$ cat src/rtl/sdspi_saver_if.sv
// sdspi_saver_if: APB-style bus between the saver and the SD controller.
// Master side drives the access, slave side completes it.
interface sdspi_saver_if;
  logic        psel;
  logic        penable;
  logic        pwrite;
  logic [15:0] paddr;
  logic [31:0] pwdata;
  logic [31:0] prdata;
  logic        pready;
  logic        pslverr;

  modport master (
    output psel, penable, pwrite, paddr, pwdata,
    input  prdata, pready, pslverr
  );

  modport slave (
    input  psel, penable, pwrite, paddr, pwdata,
    output prdata, pready, pslverr
  );
endinterface

$ cat src/rtl/sdspi_saver.sv
// sdspi_saver: copies RAM words into SD sectors through the controller.
// Define SDSPI_SAVER_CHKSUM_EN for a byte checksum in w_saver_status.
module sdspi_saver #(
  parameter logic [15:0] DEVADDR   = 16'h0000,
  parameter logic [15:0] BLOCKADDR = 16'h0200,
  parameter int          BLOCKSIZE = 512
) (
  input  logic        clk27mhz,
  input  logic        resetn,
  input  logic        start,
  input  logic [31:0] start_sector,
  input  logic [31:0] nwords,
  output logic [31:0] RADDR,
  output logic        RE,
  input  logic [31:0] RDATA,
  input  logic        RVALID,
  sdspi_saver_if.master apb,
  input  logic        sdsbusy,
  input  logic [31:0] sdspi_status,
  output logic        BUSY,
  output logic        DONE,
  output logic        ERR,
  output logic [31:0] w_saver_status
);

  typedef enum logic [3:0] {
    IDLE    = 4'd0,
    MRD     = 4'd1,
    MWAIT   = 4'd2,
    BWR     = 4'd3,
    BWAIT   = 4'd4,
    CMD     = 4'd5,
    CMDWAIT = 4'd6,
    SDSTART = 4'd7,
    SDEND   = 4'd8
  } state_t;

  localparam logic [31:0] MASK = 32'(BLOCKSIZE - 1);

  state_t      st_q, st_d;
  logic [31:0] sector_q, sector_d;
  logic [31:0] rem_q, rem_d;
  logic [31:0] waddr_q, waddr_d;
  logic [31:0] bidx_q, bidx_d;
  logic [31:0] wbuf_q, wbuf_d;
  logic        busy_q, busy_d;
  logic        done_q, done_d;
  logic        err_q, err_d;
  logic [31:0] raddr_q, raddr_d;
  logic        re_q, re_d;
  logic        psel_q, psel_d;
  logic        pen_q, pen_d;
  logic        pwr_q, pwr_d;
  logic [15:0] paddr_q, paddr_d;
  logic [31:0] pwdata_q, pwdata_d;
  logic [15:0] chk;
`ifdef SDSPI_SAVER_CHKSUM_EN
  logic [15:0] chk_q, chk_d;
`endif

  logic [7:0]  sdctrl;
  logic [7:0]  sdst;
  logic [31:0] nb;
  logic        pad;
  logic        wdone;
  logic [31:0] rem_n;
  logic [7:0]  bsel;
  logic        unused_in;

  assign sdctrl = sdspi_status[15:8];
  assign sdst   = sdspi_status[7:0];
  assign nb     = bidx_q + 32'd1;
  assign pad    = (rem_q == 32'd0);
  assign wdone  = !pad && (bidx_q[1:0] == 2'd3);
  assign rem_n  = wdone ? rem_q - 32'd1 : rem_q;
  assign bsel   = pad ? 8'h00
                : wbuf_q[{bidx_q[1:0], 3'b000} +: 8];
  assign unused_in = ^{apb.prdata, sdspi_status[31:16]};

  // Next-state and next-register logic for the copy sequencer
  always_comb begin
    st_d     = st_q;
    sector_d = sector_q;
    rem_d    = rem_q;
    waddr_d  = waddr_q;
    bidx_d   = bidx_q;
    wbuf_d   = wbuf_q;
    busy_d   = busy_q;
    done_d   = done_q;
    err_d    = err_q;
    raddr_d  = raddr_q;
    re_d     = re_q;
    psel_d   = psel_q;
    pen_d    = pen_q;
    pwr_d    = pwr_q;
    paddr_d  = paddr_q;
    pwdata_d = pwdata_q;
`ifdef SDSPI_SAVER_CHKSUM_EN
    chk_d    = chk_q;
`endif
    unique case (st_q)
      IDLE: if (start) begin
        sector_d = start_sector;
        rem_d    = nwords;
        waddr_d  = 32'd0;
        bidx_d   = 32'd0;
        done_d   = 1'b0;
        err_d    = 1'b0;
`ifdef SDSPI_SAVER_CHKSUM_EN
        chk_d    = 16'd0;
`endif
        if (nwords == 32'd0) begin
          done_d = 1'b1;
        end else begin
          busy_d = 1'b1;
          st_d   = MRD;
        end
      end
      MRD: begin
        raddr_d = waddr_q;
        re_d    = 1'b1;
        st_d    = MWAIT;
      end
      MWAIT: if (RVALID) begin
        wbuf_d = RDATA;
        re_d   = 1'b0;
        st_d   = BWR;
      end
      BWR: if (!apb.pready && sdctrl == 8'd0) begin
        psel_d   = 1'b1;
        pen_d    = 1'b1;
        pwr_d    = 1'b1;
        paddr_d  = BLOCKADDR + (bidx_q[15:0] & MASK[15:0]);
        pwdata_d = {24'h0, bsel};
`ifdef SDSPI_SAVER_CHKSUM_EN
        chk_d    = chk_q + {8'h0, bsel};
`endif
        st_d     = BWAIT;
      end
      BWAIT: if (apb.pready) begin
        psel_d = 1'b0;
        pen_d  = 1'b0;
        pwr_d  = 1'b0;
        if (apb.pslverr) begin
          err_d    = 1'b1;
          busy_d   = 1'b0;
          paddr_d  = 16'h0;
          pwdata_d = 32'h0;
          st_d     = IDLE;
        end else begin
          bidx_d = nb;
          if (wdone) begin
            waddr_d = waddr_q + 32'd4;
            rem_d   = rem_n;
          end
          if ((nb & MASK) == 32'd0)
            st_d = CMD;
          else if (wdone && rem_n != 32'd0)
            st_d = MRD;
          else
            st_d = BWR;
        end
      end
      CMD: if (!apb.pready && sdctrl == 8'd0) begin
        psel_d   = 1'b1;
        pen_d    = 1'b1;
        pwr_d    = 1'b1;
        paddr_d  = DEVADDR;
        pwdata_d = {1'b1, sector_q[30:0]};
        st_d     = CMDWAIT;
      end
      CMDWAIT: if (apb.pready) begin
        psel_d = 1'b0;
        pen_d  = 1'b0;
        pwr_d  = 1'b0;
        if (apb.pslverr) begin
          err_d    = 1'b1;
          busy_d   = 1'b0;
          paddr_d  = 16'h0;
          pwdata_d = 32'h0;
          st_d     = IDLE;
        end else begin
          st_d = SDSTART;
        end
      end
      SDSTART: if (sdsbusy && sdst != 8'd0) begin
        st_d = SDEND;
      end
      SDEND: if (!sdsbusy && sdst == 8'd0 && sdctrl == 8'd0) begin
        sector_d = sector_q + 32'd1;
        bidx_d   = 32'd0;
        if (rem_q != 32'd0) begin
          st_d = MRD;
        end else begin
          busy_d = 1'b0;
          done_d = 1'b1;
          st_d   = IDLE;
        end
      end
      default: st_d = IDLE;
    endcase
  end

  // State and datapath registers, cleared asynchronously
  always_ff @(posedge clk27mhz or negedge resetn) begin
    if (!resetn) begin
      st_q     <= IDLE;
      sector_q <= 32'd0;
      rem_q    <= 32'd0;
      waddr_q  <= 32'd0;
      bidx_q   <= 32'd0;
      wbuf_q   <= 32'd0;
      busy_q   <= 1'b0;
      done_q   <= 1'b0;
      err_q    <= 1'b0;
      raddr_q  <= 32'd0;
      re_q     <= 1'b0;
      psel_q   <= 1'b0;
      pen_q    <= 1'b0;
      pwr_q    <= 1'b0;
      paddr_q  <= 16'd0;
      pwdata_q <= 32'd0;
`ifdef SDSPI_SAVER_CHKSUM_EN
      chk_q    <= 16'd0;
`endif
    end else begin
      st_q     <= st_d;
      sector_q <= sector_d;
      rem_q    <= rem_d;
      waddr_q  <= waddr_d;
      bidx_q   <= bidx_d;
      wbuf_q   <= wbuf_d;
      busy_q   <= busy_d;
      done_q   <= done_d;
      err_q    <= err_d;
      raddr_q  <= raddr_d;
      re_q     <= re_d;
      psel_q   <= psel_d;
      pen_q    <= pen_d;
      pwr_q    <= pwr_d;
      paddr_q  <= paddr_d;
      pwdata_q <= pwdata_d;
`ifdef SDSPI_SAVER_CHKSUM_EN
      chk_q    <= chk_d;
`endif
    end
  end

`ifdef SDSPI_SAVER_CHKSUM_EN
  assign chk = chk_q;
`else
  assign chk = 16'h0;
`endif

  assign RADDR          = raddr_q;
  assign RE             = re_q;
  assign apb.psel       = psel_q;
  assign apb.penable    = pen_q;
  assign apb.pwrite     = pwr_q;
  assign apb.paddr      = paddr_q;
  assign apb.pwdata     = pwdata_q;
  assign BUSY           = busy_q;
  assign DONE           = done_q;
  assign ERR            = err_q;
  assign w_saver_status = {chk, 8'h0, 4'h0, st_q};

endmodule
$ cat src/flat_wrapper.sv
// flat-port wrapper written by rule: the top's interface ports become plain ports
module sdspi_saver_flat 
#(
  parameter logic [15:0] DEVADDR   = 16'h0000,
  parameter logic [15:0] BLOCKADDR = 16'h0200,
  parameter int          BLOCKSIZE = 512
)
  (clk27mhz, resetn, start, start_sector, nwords, RADDR, RE, RDATA, RVALID, sdsbusy, sdspi_status, BUSY, DONE, ERR, w_saver_status, apb_psel, apb_penable, apb_pwrite, apb_paddr, apb_pwdata, apb_prdata, apb_pready, apb_pslverr);
  sdspi_saver_if apb_i ();
  input  logic clk27mhz;
  input  logic resetn;
  input  logic start;
  input  logic [31:0] start_sector;
  input  logic [31:0] nwords;
  output logic [31:0] RADDR;
  output logic RE;
  input  logic [31:0] RDATA;
  input  logic RVALID;
  input  logic sdsbusy;
  input  logic [31:0] sdspi_status;
  output logic BUSY;
  output logic DONE;
  output logic ERR;
  output logic [31:0] w_saver_status;
  output wire logic [$bits(apb_i.psel)-1:0] apb_psel;
  output wire logic [$bits(apb_i.penable)-1:0] apb_penable;
  output wire logic [$bits(apb_i.pwrite)-1:0] apb_pwrite;
  output wire logic [$bits(apb_i.paddr)-1:0] apb_paddr;
  output wire logic [$bits(apb_i.pwdata)-1:0] apb_pwdata;
  input wire logic [$bits(apb_i.prdata)-1:0] apb_prdata;
  input wire logic [$bits(apb_i.pready)-1:0] apb_pready;
  input wire logic [$bits(apb_i.pslverr)-1:0] apb_pslverr;
  assign apb_psel = apb_i.psel;
  assign apb_penable = apb_i.penable;
  assign apb_pwrite = apb_i.pwrite;
  assign apb_paddr = apb_i.paddr;
  assign apb_pwdata = apb_i.pwdata;
  assign apb_i.prdata = apb_prdata;
  assign apb_i.pready = apb_pready;
  assign apb_i.pslverr = apb_pslverr;
  sdspi_saver #(.DEVADDR(DEVADDR), .BLOCKADDR(BLOCKADDR), .BLOCKSIZE(BLOCKSIZE)) u_core (.clk27mhz(clk27mhz), .resetn(resetn), .start(start), .start_sector(start_sector), .nwords(nwords), .RADDR(RADDR), .RE(RE), .RDATA(RDATA), .RVALID(RVALID), .apb(apb_i), .sdsbusy(sdsbusy), .sdspi_status(sdspi_status), .BUSY(BUSY), .DONE(DONE), .ERR(ERR), .w_saver_status(w_saver_status));
endmodule
$ cat config.mk
export PLATFORM = ihp-sg13g2
export DESIGN_NAME = sdspi_saver_flat
export DESIGN_NICKNAME = d
export VERILOG_FILES = /design/src/rtl/sdspi_saver_if.sv /design/src/rtl/sdspi_saver.sv /design/src/flat_wrapper.sv
export SDC_FILE = /design/constraint.sdc
export NUM_CORES = 1
export LEC_CHECK = 0
export BUFFER_PORTS_ARGS = -buffer_cell sg13g2_buf_2
export CAP_MARGIN = 10
export CORE_UTILIZATION = 39
export CTS_CLUSTER_DIAMETER = 60
export DETAILED_ROUTE_END_ITERATION = 6
export PLACE_DENSITY_LB_ADDON = 0.3
export SLEW_MARGIN = 10
export SYNTH_ARGS = -nofsm -noshare
export SYNTH_HDL_FRONTEND = slang
export SYNTH_SLANG_ARGS = --single-unit
export TNS_END_PERCENT = 10
$ cat constraint.sdc
create_clock -name clk27mhz -period 2 [get_ports clk27mhz]
set_input_delay 0.4 -clock clk27mhz [delete_from_list [all_inputs] [get_ports clk27mhz]]
set_output_delay 0.4 -clock clk27mhz [all_outputs]
set_load 0.05 [all_outputs]
$ cat ihp-sg13g2_excerpts/config.mk
# Some lines of ihp-sg13g2/config.mk
# The design's config.mk overrides what is set with ?=.
export DONT_USE_CELLS += \
sg13g2_lgcp_1 \
sg13g2_sighold \
sg13g2_slgcp_1 \
sg13g2_dfrbp_2
export CORE_MARGIN ?= 17.5
export PLACE_DENSITY ?= 0.65
export MIN_ROUTING_LAYER    ?= Metal2
export MAX_ROUTING_LAYER    ?= Metal5
$ cat ihp-sg13g2_excerpts/tech.lef
# Some lines of ihp-sg13g2/lef/sg13g2_tech.lef
LAYER Metal2
  TYPE ROUTING ;
  DIRECTION VERTICAL ;
  PITCH 0.48 ;
  WIDTH 0.20 ;
END Metal2
LAYER Metal3
  TYPE ROUTING ;
  DIRECTION HORIZONTAL ;
  PITCH 0.42 ;
  WIDTH 0.20 ;
END Metal3
LAYER Metal4
  TYPE ROUTING ;
  DIRECTION VERTICAL ;
  PITCH 0.48 ;
  WIDTH 0.20 ;
END Metal4
LAYER Metal5
  TYPE ROUTING ;
  DIRECTION HORIZONTAL ;
  PITCH 0.42 ;
  WIDTH 0.20 ;
END Metal5
# Some lines of ihp-sg13g2/lef/sg13g2_stdcell.lef
SITE CoreSite
  CLASS CORE ;
  SIZE 0.48 BY 3.78 ;
END CoreSite
$ cat ihp-sg13g2_excerpts/setRC.tcl
# Some lines of ihp-sg13g2/setRC.tcl
# kohm/um and pF/um, for estimates until the routed wires are extracted.
set_layer_rc -layer Metal2 -resistance 2.53519E-03 -capacitance 1.69121E-04
set_layer_rc -layer Metal3 -resistance 1.54329E-03 -capacitance 1.82832E-04
set_layer_rc -layer Metal4 -resistance 6.31424E-04 -capacitance 1.66454E-04
set_layer_rc -layer Metal5 -resistance 6.84051E-04 -capacitance 8.57431E-05
set_wire_rc -signal -resistance 2.07259E-03 -capacitance 1.73072E-04
set_wire_rc -clock -resistance 2.48603E-03 -capacitance 1.44812E-04
$ cat ihp-sg13g2_excerpts/cells.lib
/* Excerpt of the cell library that the flow read, with its values unchanged. It holds, for a
   selection of cell families, the type with the most total area after synthesis of the first run.
   Some cells of the worst setup path after layout of the first run are included. Some of that
   path's arcs have their delay table, in full. Where several tables fit an arc's edges, the slowest
   sets its delay; tables that set no delay on this path are left out. The other tables are samples,
   cut to their first index points. Everything else is left out. */
/* ihp-sg13g2/lib/sg13g2_stdcell_typ_1p20V_25C.lib */
library (sg13g2_stdcell_typ_1p20V_25C) {
  delay_model : table_lookup;
  capacitive_load_unit (1,pf);
  leakage_power_unit : "1pW";
  time_unit : "1ns";
  voltage_unit : "1V";
  input_threshold_pct_fall : 50;
  input_threshold_pct_rise : 50;
  nom_temperature : 25;
  nom_voltage : 1.2;
  output_threshold_pct_fall : 50;
  output_threshold_pct_rise : 50;
  slew_lower_threshold_pct_fall : 20;
  slew_lower_threshold_pct_rise : 20;
  slew_upper_threshold_pct_fall : 80;
  slew_upper_threshold_pct_rise : 80;
  operating_conditions (sg13g2_stdcell_typ_1p20V_25C) {
    process : 1;
    temperature : 25;
    voltage : 1.2;
  }
  lu_table_template (TIMING_DELAY_7x7ds1) {
    variable_1 : input_net_transition;
    variable_2 : total_output_net_capacitance;
  }
  power_lut_template (passive_POWER_7x1ds1) {
    variable_1 : input_transition_time;
  }
  cell (sg13g2_a21o_1) {
    area : 12.7008;
    pin (X) {
      direction : "output";
      function : "((A1*A2)+B1)";
      timing () {
        related_pin : "A2";
        timing_sense : positive_unate;
        timing_type : combinational;
        when : "!B1";
        cell_rise (TIMING_DELAY_7x7ds1) {
          index_1 ("0.0186, 0.0966, 0.174, 0.3294, 0.6408, 1.263, 2.5074");
          index_2 ("0.001, 0.0234, 0.039, 0.0648, 0.108, 0.18, 0.3");
          values ( \
            "0.0846909, 0.155278, 0.199183, 0.271057, 0.390935, 0.59023, 0.922085", \
            "0.117911, 0.188922, 0.232824, 0.304773, 0.424575, 0.62442, 0.95584", \
            "0.142171, 0.214277, 0.258252, 0.330322, 0.450171, 0.649512, 0.981379", \
            "0.17877, 0.252846, 0.296815, 0.3688, 0.488619, 0.687889, 1.01985", \
            "0.232075, 0.311295, 0.355585, 0.427341, 0.546953, 0.74658, 1.07855", \
            "0.304253, 0.394796, 0.439326, 0.510855, 0.629981, 0.829792, 1.16153", \
            "0.400099, 0.509819, 0.556676, 0.629451, 0.749362, 0.949057, 1.28164" \
          );
        }
      }
    }
    pin (A1) {
      direction : "input";
      capacitance : 0.00271758;
      rise_capacitance : 0.00270998;
      fall_capacitance : 0.00272519;
    }
    pin (A2) {
      direction : "input";
      capacitance : 0.00280734;
      rise_capacitance : 0.00285139;
      fall_capacitance : 0.00276328;
    }
    pin (B1) {
      direction : "input";
      capacitance : 0.00263163;
      rise_capacitance : 0.00269596;
      fall_capacitance : 0.00256731;
    }
  }
  cell (sg13g2_a21oi_1) {
    area : 9.072;
    cell_leakage_power : 114.477;
    pin (Y) {
      direction : "output";
      function : "!((A1*A2)+B1)";
    }
    pin (A1) {
      direction : "input";
      capacitance : 0.00301392;
      rise_capacitance : 0.00298592;
      fall_capacitance : 0.00304192;
    }
    pin (A2) {
      direction : "input";
      capacitance : 0.00304949;
      rise_capacitance : 0.00309582;
      fall_capacitance : 0.00300316;
    }
    pin (B1) {
      direction : "input";
      capacitance : 0.00287829;
      rise_capacitance : 0.0029488;
      fall_capacitance : 0.00280779;
    }
  }
  cell (sg13g2_buf_1) {
    area : 7.2576;
    cell_leakage_power : 110.317;
    pin (X) {
      direction : "output";
      function : "A";
    }
    pin (A) {
      direction : "input";
      capacitance : 0.00226339;
      rise_capacitance : 0.00229273;
      fall_capacitance : 0.00223405;
    }
  }
  cell (sg13g2_dfrbpq_1) {
    area : 48.9888;
    cell_leakage_power : 510.516;
    pin (Q) {
      direction : "output";
      function : "IQ";
      timing () {
        related_pin : "CLK";
        timing_sense : non_unate;
        timing_type : rising_edge;
        cell_fall (TIMING_DELAY_7x7ds1) {
          index_1 ("0.0186, 0.0966, 0.174, 0.3294, 0.6408, 1.263, 2.5074");
          index_2 ("0.001, 0.0234, 0.039, 0.0648, 0.108, 0.18, 0.3");
          values ( \
            "0.154285, 0.209118, 0.243731, 0.300859, 0.396453, 0.555453, 0.820278", \
            "0.191894, 0.246853, 0.281603, 0.338701, 0.434144, 0.593605, 0.857955", \
            "0.217177, 0.272107, 0.306819, 0.363899, 0.459339, 0.618299, 0.883161", \
            "0.253708, 0.308658, 0.343414, 0.400468, 0.495945, 0.654813, 0.919667", \
            "0.304544, 0.359502, 0.394272, 0.451322, 0.546755, 0.705678, 0.97054", \
            "0.373717, 0.428682, 0.463415, 0.520528, 0.615938, 0.774976, 1.03977", \
            "0.460282, 0.51517, 0.549932, 0.607023, 0.702482, 0.861511, 1.12629" \
          );
        }
      }
    }
    pin (CLK) {
      direction : "input";
      capacitance : 0.00276968;
      rise_capacitance : 0.00296935;
      fall_capacitance : 0.00253673;
      internal_power () {
        rise_power (passive_POWER_7x1ds1) {
          index_1 ("0.0186, 0.0966");
          values ( \
            "0.0110468, 0.0106605" \
          );
        }
      }
    }
    pin (D) {
      direction : "input";
      capacitance : 0.00141962;
      rise_capacitance : 0.00140953;
      fall_capacitance : 0.00142972;
    }
    pin (RESET_B) {
      direction : "input";
      capacitance : 0.00508666;
      rise_capacitance : 0.00509659;
      fall_capacitance : 0.00507838;
    }
    ff (IQ,IQN) {
      clear : "RESET_B'";
      clocked_on : "CLK";
      next_state : "D";
    }
  }
  cell (sg13g2_mux2_1) {
    area : 18.144;
    cell_leakage_power : 246.339;
    pin (X) {
      direction : "output";
      function : "(!S*A0)+(S*A1)";
    }
    pin (A0) {
      direction : "input";
      capacitance : 0.00278055;
      rise_capacitance : 0.00282301;
      fall_capacitance : 0.00273808;
    }
    pin (A1) {
      direction : "input";
      capacitance : 0.00288461;
      rise_capacitance : 0.0029269;
      fall_capacitance : 0.00284232;
    }
    pin (S) {
      direction : "input";
      capacitance : 0.00505031;
      rise_capacitance : 0.00509659;
      fall_capacitance : 0.00500403;
    }
  }
  cell (sg13g2_nand4_1) {
    area : 10.8864;
    pin (Y) {
      direction : "output";
      function : "!(A*B*C*D)";
      timing () {
        related_pin : "B";
        timing_sense : negative_unate;
        timing_type : combinational;
        cell_fall (TIMING_DELAY_7x7ds1) {
          index_1 ("0.0186, 0.0966, 0.174, 0.3294, 0.6408, 1.263, 2.5074");
          index_2 ("0.001, 0.0234, 0.039, 0.0648, 0.108, 0.18, 0.3");
          values ( \
            "0.0712232, 0.249198, 0.371532, 0.573904, 0.912287, 1.4768, 2.41725", \
            "0.0971045, 0.281225, 0.404159, 0.607289, 0.945852, 1.51009, 2.45048", \
            "0.115536, 0.311595, 0.435433, 0.638403, 0.97753, 1.54208, 2.48256", \
            "0.142168, 0.366828, 0.495835, 0.701153, 1.0408, 1.60588, 2.54714", \
            "0.179651, 0.458491, 0.602686, 0.821321, 1.16821, 1.73442, 2.67545", \
            "0.235331, 0.597597, 0.774187, 1.02576, 1.4034, 1.98936, 2.93715", \
            "0.322433, 0.80121, 1.02814, 1.34115, 1.78887, 2.44142, 3.4374" \
          );
        }
      }
    }
    pin (A) {
      direction : "input";
      capacitance : 0.00287103;
      rise_capacitance : 0.00290247;
      fall_capacitance : 0.00283958;
    }
    pin (B) {
      direction : "input";
      capacitance : 0.00301034;
      rise_capacitance : 0.00310698;
      fall_capacitance : 0.00291369;
    }
    pin (C) {
      direction : "input";
      capacitance : 0.00302907;
      rise_capacitance : 0.00313842;
      fall_capacitance : 0.00291972;
    }
    pin (D) {
      direction : "input";
      capacitance : 0.00299934;
      rise_capacitance : 0.00312127;
      fall_capacitance : 0.00287742;
    }
  }
  cell (sg13g2_o21ai_1) {
    area : 9.072;
    cell_leakage_power : 126.64;
    pin (Y) {
      direction : "output";
      function : "!((A1+A2)*B1)";
    }
    pin (A1) {
      direction : "input";
      capacitance : 0.00337155;
      rise_capacitance : 0.00346418;
      fall_capacitance : 0.00327892;
    }
    pin (A2) {
      direction : "input";
      capacitance : 0.0033406;
      rise_capacitance : 0.00352754;
      fall_capacitance : 0.00315366;
    }
    pin (B1) {
      direction : "input";
      capacitance : 0.00320963;
      rise_capacitance : 0.00329962;
      fall_capacitance : 0.00311964;
    }
  }
}
# Word-level counts from Yosys, hierarchy flattened
# Cells that the tools add are included.
[op_classes] add_sub_neg=5 shift=1 reduce_logical=39 n_mux=65 n_eq_ne=24
[ops] operator="32-bit two-way mux" n=18
[ops] operator="32-bit one-hot mux with 2 select lines" n=3
[ops] operator="32-bit one-hot mux with 3 select lines" n=2
[ops] operator="32-bit logical NOT" n=3
[ops] operator="32-bit by 1-bit adder with 32-bit output (second input constant)" n=2
[ops] operator="16-bit two-way mux" n=4
[ops] operator="32-bit nonzero test" n=2
[ops] operator="16-bit one-hot mux with 3 select lines" n=1
[ops] operator="4-bit two-way mux" n=11
[ops] operator="4-bit one-hot mux with 9 select lines" n=1
[ops] operator="32-bit by 3-bit adder with 32-bit output (second input constant)" n=1
[ops] operator="32-bit by 6-bit variable part select with 8-bit output" n=1
[ops] operator="32-bit by 1-bit subtractor with 32-bit output (second input constant)" n=1
[ops] operator="1-bit two-way mux" n=17
[ops] operator="4-bit by 3-bit == test with 1-bit output (second input constant)" n=4
[ops] operator="8-bit logical NOT" n=2
[ops] operator="2-bit by 1-bit inequality test with 1-bit output (second input constant)" n=8
[ops] operator="5-bit AND reduction" n=3
[ops] operator="2-bit inequality test (second input constant)" n=7
[ops] operator="10-bit by 9-bit adder with 11-bit output (first input constant)" n=1
[ops] operator="2-bit nonzero test" n=5
[ops] operator="9-bit AND reduction" n=1
[ops] operator="3-bit nonzero test" n=3
[ops] operator="4-bit by 2-bit == test with 1-bit output (second input constant)" n=2
[ops] operator="17 further kinds" n=31
[totals] word_cells=148 register_bits=249 out_inout_bits=119 in_bits=167

# Depth between registers and ports, before layout
# Gate-level depths: netlist of the first run.
[depth] ltp_word=11 ltp_mapped=11 ltp_nobuf=7

# Least setup slack after synthesis of the first run
# No wires, ideal clock.
[synth_timing] path_type="input to register" start="in sdspi_status[14]" end="reg u_core.sector_q[11]" t_arrival_ns=1.573 slack_ns=0.293 setup_ns=0.135 path_buffers=3 path_stages=10 required_ns=1.865 cell_sequence="or4_1 > or2_1 > buf_1 > or3_1 > a21oi_1 > buf_2 > and4_1 > buf_1 > and3_1 > a221oi_1"
[synth_between] elab_chain_cells=4
[synth_lines] item="start, declared" line="flat_wrapper.sv:20" text="input logic [31:0] sdspi_status;"
[synth_lines] item="8-bit logical NOT" line="sdspi_saver.sv:189" text="SDEND: if (!sdsbusy && sdst == 8'd0 && sdctrl == 8'd0) begin"
[synth_lines] item="1-bit logical AND" line="sdspi_saver.sv:189"
[synth_lines] item="2-bit by 1-bit inequality test with 1-bit output (no line)"
[synth_lines] item="3-bit AND reduction (no line)"
[synth_lines] item="end signal, assigned" line="sdspi_saver.sv:228" text="sector_q <= sector_d;"
[synth_lines] item="end, declared" line="sdspi_saver.sv:41" text="logic [31:0] sector_q, sector_d;"
# No other way between the ends.
# A chain may end at the register's enable or synchronous reset.

# Final worst setup path of the first run
[layout_timing] start="reg u_core.rem_q[1]" end="reg u_core.st_q[1]"
[layout_between] elab_chain_cells=11 elab_cells_between_ends=12 classes_between="add/sub (1); mux (6); reduce/logical (5)"
[layout_lines] item="start, declared" line="sdspi_saver.sv:42" text="logic [31:0] rem_q, rem_d;"
[layout_lines] item="start signal, assigned" line="sdspi_saver.sv:229" text="rem_q <= rem_d;"
[layout_lines] item="parallel branches: the longest is 5 deep, another holds 32-bit by 1-bit subtractor with 32-bit output"
[layout_lines] item="1-bit logical AND *" line="sdspi_saver.sv:158" text="else if (wdone && rem_n != 32'd0)"
[layout_lines] item="2-bit two-way mux *" line="sdspi_saver.sv:158"
[layout_lines] item="4-bit two-way mux *" line="sdspi_saver.sv:156" text="if ((nb & MASK) == 32'd0)"
[layout_lines] item="4-bit two-way mux *" line="sdspi_saver.sv:144" text="if (apb.pslverr) begin"
[layout_lines] item="4-bit two-way mux *" line="sdspi_saver.sv:140" text="BWAIT: if (apb.pready) begin"
[layout_lines] item="4-bit one-hot mux with 9 select lines *" line="sdspi_saver.sv:101" text="unique case (st_q)"
[layout_lines] item="end signal, assigned" line="sdspi_saver.sv:227" text="st_q <= st_d;"
[layout_lines] item="end, declared" line="sdspi_saver.sv:40" text="state_t st_q, st_d;"
# Mark *: on every way between the ends. The select of a mux whose other input is x is not followed.

# The excerpt's cells in the synthesized netlist of the first run
[synth_cells_by_type] cell_type="dfrbpq_1" n=215 area_um2=10532.6
[synth_cells_by_type] cell_type="o21ai_1" n=175 area_um2=1587.6
[synth_cells_by_type] cell_type="mux2_1" n=65 area_um2=1179.4
[synth_cells_by_type] cell_type="buf_1" n=114 area_um2=827.4
[synth_cells_by_type] cell_type="a21oi_1" n=85 area_um2=771.1
[synth_cells_by_type] cell_type="nand4_1" n=34 area_um2=370.1
[synth_cells_by_type] cell_type="a21o_1" n=24 area_um2=304.8
[synth_cells_by_type] cell_type="types not in the excerpt (29)" n=562 area_um2=5611.8
[synth_cells_by_type] cell_type="total" n=1274 area_um2=21184.8

# Slew, load and delay along the final worst setup path of the first run
# Loads are pin plus wire capacitance. Wire resistance can move a delay away from a plain table lookup.
[layout_launch] path_type="register to register" launch_clk_at_ns=0.2952
[layout_path_arcs] cell_type="dfrbpq_1" arc="CLK to Q" edges="rise to fall" input_wire_delay_ns=0.0000 input_transition_ns=0.0232 output_load_pF=0.0294 arc_delay_ns=0.2243 t_out_ns=0.5195
[layout_path_arcs] cell_type="nor4_2" arc="C to Y" edges="fall to rise" input_wire_delay_ns=0.0006 input_transition_ns=0.0958 output_load_pF=0.0266 arc_delay_ns=0.2700 t_out_ns=0.7901
[layout_path_arcs] cell_type="and4_1" arc="A to X" edges="rise to rise" input_wire_delay_ns=0.0004 input_transition_ns=0.2744 output_load_pF=0.0212 arc_delay_ns=0.2693 t_out_ns=1.0598
[layout_path_arcs] cell_type="nand4_1" arc="B to Y" edges="rise to fall" input_wire_delay_ns=0.0003 input_transition_ns=0.1124 output_load_pF=0.0260 arc_delay_ns=0.3077 t_out_ns=1.3678
[layout_path_arcs] cell_type="nand3b_1" arc="B to Y" edges="fall to rise" input_wire_delay_ns=0.0004 input_transition_ns=0.3194 output_load_pF=0.0183 arc_delay_ns=0.1929 t_out_ns=1.5611
[layout_path_arcs] cell_type="nand3_1" arc="A to Y" edges="rise to fall" input_wire_delay_ns=0.0001 input_transition_ns=0.1507 output_load_pF=0.0042 arc_delay_ns=0.1038 t_out_ns=1.6651
[layout_path_arcs] cell_type="nor4_1" arc="B to Y" edges="fall to rise" input_wire_delay_ns=0.0000 input_transition_ns=0.0793 output_load_pF=0.0098 arc_delay_ns=0.2353 t_out_ns=1.9004
[layout_path_arcs] cell_type="a21o_1" arc="A2 to X" edges="rise to rise" input_wire_delay_ns=0.0002 input_transition_ns=0.2248 output_load_pF=0.0027 arc_delay_ns=0.1596 t_out_ns=2.0602
[layout_path_end] t_arrival_ns=2.0602 required_ns=2.1827 slack_ns=0.1225

==> flow_summary.json, run 1 <==
{
  "grt_max_degree": 9,
  "synth_area_mm2": 0.02119,
  "area_delta_synth_final_pct": 21.20,
  "worst_slew_pin_slew_ns": 0.3992,
  "place_congestion": 0.5206,
  "grt_pass1_vias": 10340,
  "antenna_found_initial": 0,
  "fin_util_pct": 47.84,
  "fin_skew_ns": 0.007747,
  "n_fill_cell": 3159,
  "ant_nets": 0,
  "seqCellArea_mm2": 0.01053,
  "row_count": 61,
  "status": "completed",
  "cts_setup_buffers": 0,
  "whs_ns": 0.2826,
  "clk_latency_ns": 0.30,
  "min_period_ns": 1.878,
  "ioPinCount": 286,
  "num_antenna_cells": 0,
  "synth_area_per_cell_um2": 16.63,
  "gr-total-overflow": 0,
  "drive_gt1_share_pct": 20.00,
  "final_area_mm2": 0.02568,
  "cts-hold-fix-buffers": 0,
  "ys.warnings.count": 1,
  "top_layer": "Metal4",
  "hold_violations": 0,
  "drv_slew": 0,
  "die-area_mm2": 0.07186,
  "crit_type": "reg -> reg",
  "die_y_um": 268.1,
  "cts_tree": "built",
  "synth_comb_area_leader": "simple AND/OR/NAND/NOR gates",
  "final_cell_mix": "buf_2 (222), dfrbpq_1 (215), o21ai_1 (175), buf_1 (141), nand2_1 (92)",
  "floorplan.initialDensity_pct": 39.47,
  "multi_input_area_mm2": 0.008885,
  "cp_max_fo": 6,
  "port_buffers": 200,
  "slew_headroom_pct": 84.08,
  "hold_path.class": "in -> reg",
  "dr.pass1.iters": 5,
  "fin_crit_sh_pct": 93.88,
  "synth-compound-area-share_pct": 16.06,
  "final_nets": 1744,
  "cts.sinks": 215,
  "fin_ws_ns": 0.1225,
  "grt_pass1_wl_mm": 72.48,
  "fp.coreArea_mm2": 0.05368,
  "drc_errors": 0,
  "drv_cap": 0,
  "viasPerCell": 6.260,
  "irDropWorstVdd_mv": 8.760,
  "dp_hpwl_mm": 37.36,
  "power.leakage_nw": 1905,
  "tap_cells": 0,
  "pre_cts_ws_ns": 0.08092,
  "synthSimpleGateAreaFrac_pct": 17.87,
  "yosysUniqueCellTypes": 36,
  "numCtsBuffers": 42,
  "yosysSeqAreaShare_pct": 49.72,
  "route.metal4.wl_mm": 1.283,
  "grtUsageTotal_pct": 8.494,
  "metal2_length_mm": 24.31,
  "place_area_mm2": 0.02335,
  "final_common_cell": "buf_2",
  "setup-violations-final": 0,
  "drv_fanout": 0,
  "wl_metal3_mm": 21.48,
  "clkTransAtPathRegs_ns": 0.03,
  "drt_wl_total_mm": 47.07,
  "muxShareOfSynthArea_pct": 7.006,
  "startpoint_type": "register",
  "crit_arrival_ns": 2.06,
  "rsz0062_at_grt": "no",
  "powerDensity_mw_per_mm2": 651.2,
  "die_w_um": 268.1,
  "synthesis.instances": 1274,
  "synth-seq-cells": 215,
  "cts_buffer_depth": 3,
  "fmax_ghz": 0.5326,
  "cts-root-buf": "buf_8",
  "worst_ep_required_time_ns": 2.18,
  "wl_per_cell_um": 29.51,
  "setup_tns_ns": 0,
  "dr_total_vias": 9985,
  "synth-xor-area-share_pct": 0.9592,
  "crit_path_end_kind": "register",
  "postCtsResizedCells": 0,
  "htreeDepth": 3,
  "drtIter0Drc": 638
}
worst max-delay path: stages, from the launching register on:
cell and delay (ns):
dfrbpq_1 0.22, nor4_2 0.27, and4_1 0.27, nand4_1 0.31
nand3b_1 0.19, nand3_1 0.10, nor4_1 0.24, a21o_1 0.16
stage by stage:
step	instances	total power [mW]
after floorplan	1309	10.51
after global placement	1533	11.56
after detailed placement	1533	11.62
after CTS	1595	16.77
after global routing	1595	17.45
final	1595	16.72
state kept, by name, indices dropped and copies added (netlist names):
name and flops:
u_core.BUSY 1, u_core.apb.pwrite 1, u_core.waddr_q 30, u_core.ERR 1, u_core.apb.paddr 10, u_core.DONE 1
u_core.sector_q 31, u_core.wbuf_q 32, u_core.apb.pwdata 32, u_core.st_q 4, u_core.RADDR 30, u_core.RE 1
u_core.rem_q 32, u_core.bidx_q 9
final cells by class:
type                       count  area share (%)
clock inverter                 8          0.2614
timing repair buffer         377           12.80
sequential                   215           41.02
tie                           36           1.018
multi-input combinational    833           34.60
inverter                      72           1.526
clock buffer                  54           8.776
where the power goes:
part	internal [mW]	switching (mW)
sequential	7.33	0.643
combinational	1.52	2.11
clock	3.61	1.51
total	12.4	4.27
worst paths after layout:
kind / from / end / slack [ns] / depth (start not counted)
min in group asynchronous: resetn / u_core.apb.pwdata[7] / 0.38 / 2
max: u_core.rem_q[1] / u_core.st_q[1] / 0.12 / 7
min: apb_pready / u_core.apb.pwrite / 0.28 / 2
max in group asynchronous: resetn / u_core.rem_q[11] / 1.04 / 4
min reg2reg: u_core.RADDR[29] / u_core.RADDR[29] / 0.28 / 2
max reg2reg: u_core.rem_q[1] / u_core.st_q[1] / 0.12 / 7
synthesized netlist by cell type:
master	number	area share, %
a21o_1	24	1.4
a21oi_1	85	3.6
a21oi_2	1	0.069
a221oi_1	11	0.75
a22oi_1	52	2.7
and2_1	30	1.3
and3_1	12	0.72
and3_2	2	0.12
and4_1	16	1.1
buf_1	114	3.9
buf_2	18	0.77
buf_4	12	0.82
buf_8	9	1.0
dfrbpq_1	215	50
inv_1	72	1.8
mux2_1	65	5.6
mux4_1	8	1.4
nand2_1	93	3.2
nand2b_1	13	0.56
nand3_1	38	1.6
nand3b_1	10	0.60
nand4_1	34	1.7
nor2_1	68	2.3
nor2_2	5	0.26
nor2b_1	4	0.17
nor3_1	23	0.98
nor3_2	4	0.31
nor4_1	16	0.82
nor4_2	10	1.0
o21ai_1	175	7.5
or2_1	11	0.47
or3_1	6	0.36
or4_1	3	0.21
tielo	1	0.034
xnor2_1	2	0.14
xor2_1	12	0.82
per-layer routing:
metal	global-route usage (%)	vias to the layer above
Metal1	-	5226
Metal2	20.69	4571
Metal3	13.80	188
Metal4	0.1852	0
Metal5	0	-
kinds of logic after synthesis:
logic type | count (synthesis)
mux | 73
buf+inv | 225
flops | 215
compound gates | 348
xor+xnor | 14
simple gates | 398
other cells | 1
Power figures use the tool's default switching activity.
==> run 2, diff against run 1 <==
- GPL_TIMING_DRIVEN: unset -> 0
==> run 2 against run 1 <==
  * Clock-buffer cell count is 3 higher
  * Cell count grew 5.8%
  * Worst hold slack worse by 0.0016 ns
  * Critical path type unchanged
  * Largest power group unchanged
==> flow_summary.json, run 2 (synthesized netlist as in run 1, its figures left out) <==
{
  "cts-hold-fix-buffers": 0,
  "place_congestion": 0.5125,
  "die_w_um": 268.1,
  "grt_pass1_wl_mm": 81.93,
  "drv_fanout": 0,
  "wl_per_cell_um": 32.89,
  "clkTransAtPathRegs_ns": 0.02,
  "cts_tree": "built",
  "final_common_cell": "buf_2",
  "cp_common_cell": "buf_2",
  "fp.coreArea_mm2": 0.05368,
  "num_antenna_cells": 0,
  "numCtsBuffers": 43,
  "fin_skew_ns": 0.009198,
  "row_count": 61,
  "tap_cells": 0,
  "htreeDepth": 3,
  "antenna_found_initial": 0,
  "final_cell_mix": "buf_2 (237), dfrbpq_1 (215), buf_1 (206), o21ai_1 (175), nand2_1 (92)",
  "grtUsageTotal_pct": 9.814,
  "drv_slew": 0,
  "grt_pass1_vias": 10960,
  "rsz0062_at_grt": "yes",
  "die-area_mm2": 0.07186,
  "hold_path.class": "in -> reg",
  "crit_arrival_ns": 2.10,
  "dr.pass1.iters": 5,
  "status": "completed",
  "setup-violations-final": 0,
  "cts_buffer_depth": 3,
  "hold_violations": 0,
  "area_delta_synth_final_pct": 25.27,
  "drc_errors": 0,
  "fin_crit_sh_pct": 95.98,
  "setup_tns_ns": 0,
  "powerDensity_mw_per_mm2": 650.0,
  "cts.sinks": 215,
  "drv_cap": 0,
  "viasPerCell": 6.373,
  "clk_latency_ns": 0.30,
  "drt_wl_total_mm": 55.52,
  "final_area_mm2": 0.02654,
  "worstHoldStart": "start_sector[3]",
  "gr-total-overflow": 0,
  "crit_slowest_cell": "nand4_1",
  "power.leakage_nw": 1870,
  "crit_path_end_kind": "register",
  "fmax_ghz": 0.5209,
  "path_cells": "buf_2, and2_1, buf_2, buf_2, nand4_1, nor3_2, a221oi_1, nand3b_1, nor4_1, a21o_1",
  "place_area_mm2": 0.02398,
  "cp_slowest_stage_delay_ns": 0.28,
  "ioPinCount": 286,
  "cts-root-buf": "buf_8",
  "crit_start": "u_core.bidx_q[0]",
  "drtIter0Drc": 745,
  "worst_ep_required_time_ns": 2.18,
  "ant_nets": 0,
  "irDropWorstVdd_mv": 19.46,
  "cp_max_fo": 8,
  "crit_type": "reg -> reg",
  "die_y_um": 268.1,
  "final_nets": 1833,
  "floorplan.initialDensity_pct": 39.47,
  "port_buffers": 199,
  "slew_headroom_pct": 85.32,
  "dr_total_vias": 10760,
  "dp_hpwl_mm": 43.51,
  "drive_gt1_share_pct": 20.85,
  "min_period_ns": 1.920,
  "rr_startpoint": "u_core.bidx_q[0]",
  "worst_slew_pin_slew_ns": 0.3680,
  "grt_max_degree": 9,
  "startpoint_type": "register",
  "n_fill_cell": 3088
}
-- run 2: what timing repair did --
item	4_1_cts	5_1_grt
gates resized for setup	14	15
setup buffers	1	11
endpoints found under the setup margin	69	83
pin swaps	1	5
hold endpoints to repair	0	0
-- run 2: area by class of cell --
class / instances / area, µm² / area share (%)
clock inverter: 10 / 70.76 / 0.2666
inverter: 72 / 391.9 / 1.477
timing repair buffer: 312 / 2665 / 10.04
multi-input combinational: 833 / 8936 / 33.67
clock buffer: 57 / 2302 / 8.675
sequential: 215 / 10530 / 39.68
tie: 36 / 261.3 / 0.9844
buffer: 153 / 1381 / 5.202
-- run 2: path summary, 6_finish.rpt --
path | endpoint | slack (ns) | cells after the start
min in group asynchronous | u_core.sector_q[26] | 0.66 | 3
max | u_core.st_q[1] | 0.08 | 10
min reg2reg | u_core.RADDR[29] | 0.28 | 2
min | u_core.sector_q[3] | 0.28 | 3
max in group asynchronous | u_core.wbuf_q[8] | 0.37 | 6
max reg2reg | u_core.st_q[1] | 0.08 | 10
-- run 2: power by group --
group / total, mW / internal, mW / switching (mW)
combinational: 4.12 / 1.66 / 2.46
clock: 5.25 / 3.68 / 1.57
sequential: 7.88 / 7.32 / 0.557
-- run 2: per-layer routing --
layer / wire, µm / GRT usage, % / vias to the layer above
Metal1: - / - / 5411
Metal2: 28250 / 23.75 / 5052
Metal3: 25230 / 16.09 / 292
Metal4: 2019 / 0.1852 / 2
Metal5: 25 / 0 / -
-- run 2: critical path, delay by kind of cell (launching register included) --
family	cells	cell delay (ns)
flops	1	0.17
simple gates	5	0.97
buf+inv	3	0.36
compound gates	2	0.30
-- run 2: metrics by stage --
step	utilization (%)	power (mW)	setup WS, ns	hold slack (ns)	instances
global placement	43.31	11.69	-1.353	0.2739	1508
global route	49.44	17.94	-0.02960	0.2504	1688
finish	49.44	17.25	0.08031	0.2810	1688
detailed placement	44.67	11.93	-0.4063	0.2783	1609
CTS	49.22	17.22	-0.01522	0.2581	1677
floorplan	-	10.51	0.2927	0.2706	1309
==> run 3, diff against run 2 <==
- CORE_UTILIZATION: 39 -> 50
- clock period: 2 -> 2.36 ns (I/O delays scaled with it)
==> run 3 against run 2 <==
  * Via count is 0.63% higher
  * Clock power shrank 29%
  * Clock skew barely moved
  * Clock-buffer cell count shrank 10
  * Worst hold slack is essentially flat
  * Worst setup slack better by 0.093 ns
  * Sequential cell count did not move
  * Fmax decreased by 12%
  * Critical path depth grew 2
  * Register-to-register slack better by 0.09 ns
  * Critical path type unchanged
  * Highest routed layer unchanged
==> flow_summary.json, run 3 (synthesized netlist as in run 1, its figures left out) <==
{
  "grtUsageTotal_pct": 11.52,
  "fin_skew_ns": 0.009461,
  "ioPinCount": 286,
  "crit_path_end_kind": "register",
  "gr-total-overflow": 0,
  "cts_buffer_depth": 3,
  "reg2reg_slack_ns": 0.17,
  "reg2regPathDepth": 12,
  "whs_ns": 0.2807,
  "status": "completed",
  "area_delta_synth_final_pct": 22.43,
  "grt_pass1_wl_mm": 77.71,
  "cts.sinks": 215,
  "drc_errors": 0,
  "ant_nets": 0,
  "row_count": 54,
  "n_fill_cell": 2205,
  "startpoint_type": "register",
  "slew_headroom_pct": 85.33,
  "grt_pass1_vias": 10900,
  "fin_crit_sh_pct": 92.67,
  "drv_slew": 0,
  "die-area_mm2": 0.05801,
  "antenna_found_initial": 0,
  "numCtsBuffers": 41,
  "seqCellArea_mm2": 0.01053,
  "min_period_ns": 2.187,
  "drv_fanout": 0,
  "drive_gt1_share_pct": 18.88,
  "multi_input_area_mm2": 0.008881,
  "place_congestion": 0.5626,
  "worst_slew_pin_slew_ns": 0.3678,
  "die_y_um": 240.9,
  "min_path_cells": 2,
  "wl_per_cell_um": 30.84,
  "cp_max_fo": 8,
  "final_nets": 1823,
  "htreeDepth": 3,
  "r2r_end": "u_core.sector_q[13]",
  "crit_type": "reg -> reg",
  "powerDensity_mw_per_mm2": 532.2,
  "hold_violations": 0,
  "clk_latency_ns": 0.30,
  "floorplan.initialDensity_pct": 50.52,
  "drtIter0Drc": 783,
  "fmax_ghz": 0.4572,
  "die_w_um": 240.9,
  "port_buffers": 199,
  "drv_cap": 0,
  "cts_tree": "built",
  "rr_startpoint": "u_core.st_q[2]",
  "final_cell_mix": "buf_2 (219), buf_1 (217), dfrbpq_1 (215), o21ai_1 (175), nand2_1 (93)",
  "setup-violations-final": 0,
  "clkTransAtPathRegs_ns": 0.03,
  "min_to": "u_core.apb.paddr[0]",
  "rsz0062_at_grt": "no",
  "cts-hold-fix-buffers": 0,
  "tap_cells": 0,
  "grt_max_degree": 9,
  "drt_wl_total_mm": 51.44,
  "num_antenna_cells": 0,
  "viasPerCell": 6.490,
  "dr.pass1.iters": 4,
  "fp.coreArea_mm2": 0.04193,
  "irDropWorstVdd_mv": 8.766,
  "fin_util_pct": 61.86,
  "dp_hpwl_mm": 40.93,
  "crit_arrival_ns": 2.36,
  "cts-root-buf": "buf_8",
  "dr_total_vias": 10830,
  "final_common_cell": "buf_2",
  "worst_ep_required_time_ns": 2.53,
  "hold_path.class": "reg -> reg",
  "setup_tns_ns": 0,
  "worstHoldStart": "u_core.apb.paddr[0]",
  "power.leakage_nw": 1159
}
[run 3: metrics by stage]
step                      instances  power [mW]  instance area (µm²)  setup slack (ns)
after global placement         1508       9.842                23250            -1.028
after floorplan                1309       8.905                21440            0.5807
after detailed placement       1610       10.07                23990          -0.05456
after CTS                      1665       13.78                25910           0.07458
final                          1668       13.80                25940            0.1730
after global routing           1668       14.36                25940           0.03557
[run 3: cell type report]
| type | instances | area share (%) |
|---|---|---|
| flip-flops and latches | 215 | 40.61 |
| multi-input cells | 833 | 34.24 |
| repair buffers | 304 | 9.912 |
| clock buffers | 47 | 7.212 |
| plain buffers | 153 | 5.309 |
| inverters | 72 | 1.511 |
| tie cells | 36 | 1.007 |
| clock inverters | 8 | 0.2029 |
[run 3: worst max path at each step]
| stage | from | to | slack, ns | cells past startpoint |
|---|---|---|---|---|
| floorplan | sdspi_status[14] | u_core.sector_q[11] | 0.58 | 10 |
| global placement | resetn | u_core.wbuf_q[21] | -1.03 | 1 |
| detailed placement | sdspi_status[2] | u_core.sector_q[15] | -0.05 | 12 |
| CTS | u_core.st_q[2] | u_core.bidx_q[1] | 0.07 | 13 |
| global route | u_core.st_q[1] | u_core.waddr_q[29] | 0.04 | 13 |
| finish | u_core.st_q[2] | u_core.sector_q[13] | 0.17 | 12 |
[run 3: where the power goes]
group / switching (mW) / internal (mW)
Clock: 1.18 / 2.53
Sequential: 0.470 / 6.21
Combinational: 2.04 / 1.38
Total: 3.69 / 10.1
[run 3: worst max-delay path, stage by stage, from the launching register on]
cell      delay [ns]
dfrbpq_1        0.23
buf_2           0.12
buf_1           0.18
nor2b_2         0.20
nand2_1         0.07
buf_2           0.11
buf_1           0.20
buf_1           0.14
buf_1           0.20
buf_1           0.17
buf_2           0.19
a221oi_1        0.19
a21oi_1         0.06
[run 3: per-layer routing]
layer   vias up  wire length (µm)  GRT usage [%]
Metal1     5381                 -              -
Metal2     5009             25080          27.91
Metal3      430             23650          18.73
Metal4        5              2664         0.3769
Metal5        -                49              0
[run 3: repair_timing]
| item | in CTS | in global routing |
|---|---|---|
| cloned | 0 | 0 |
| resized for setup | 1 | 2 |
| setup buffers | 0 | 3 |
| endpoints found under the setup margin | 5 | 9 |
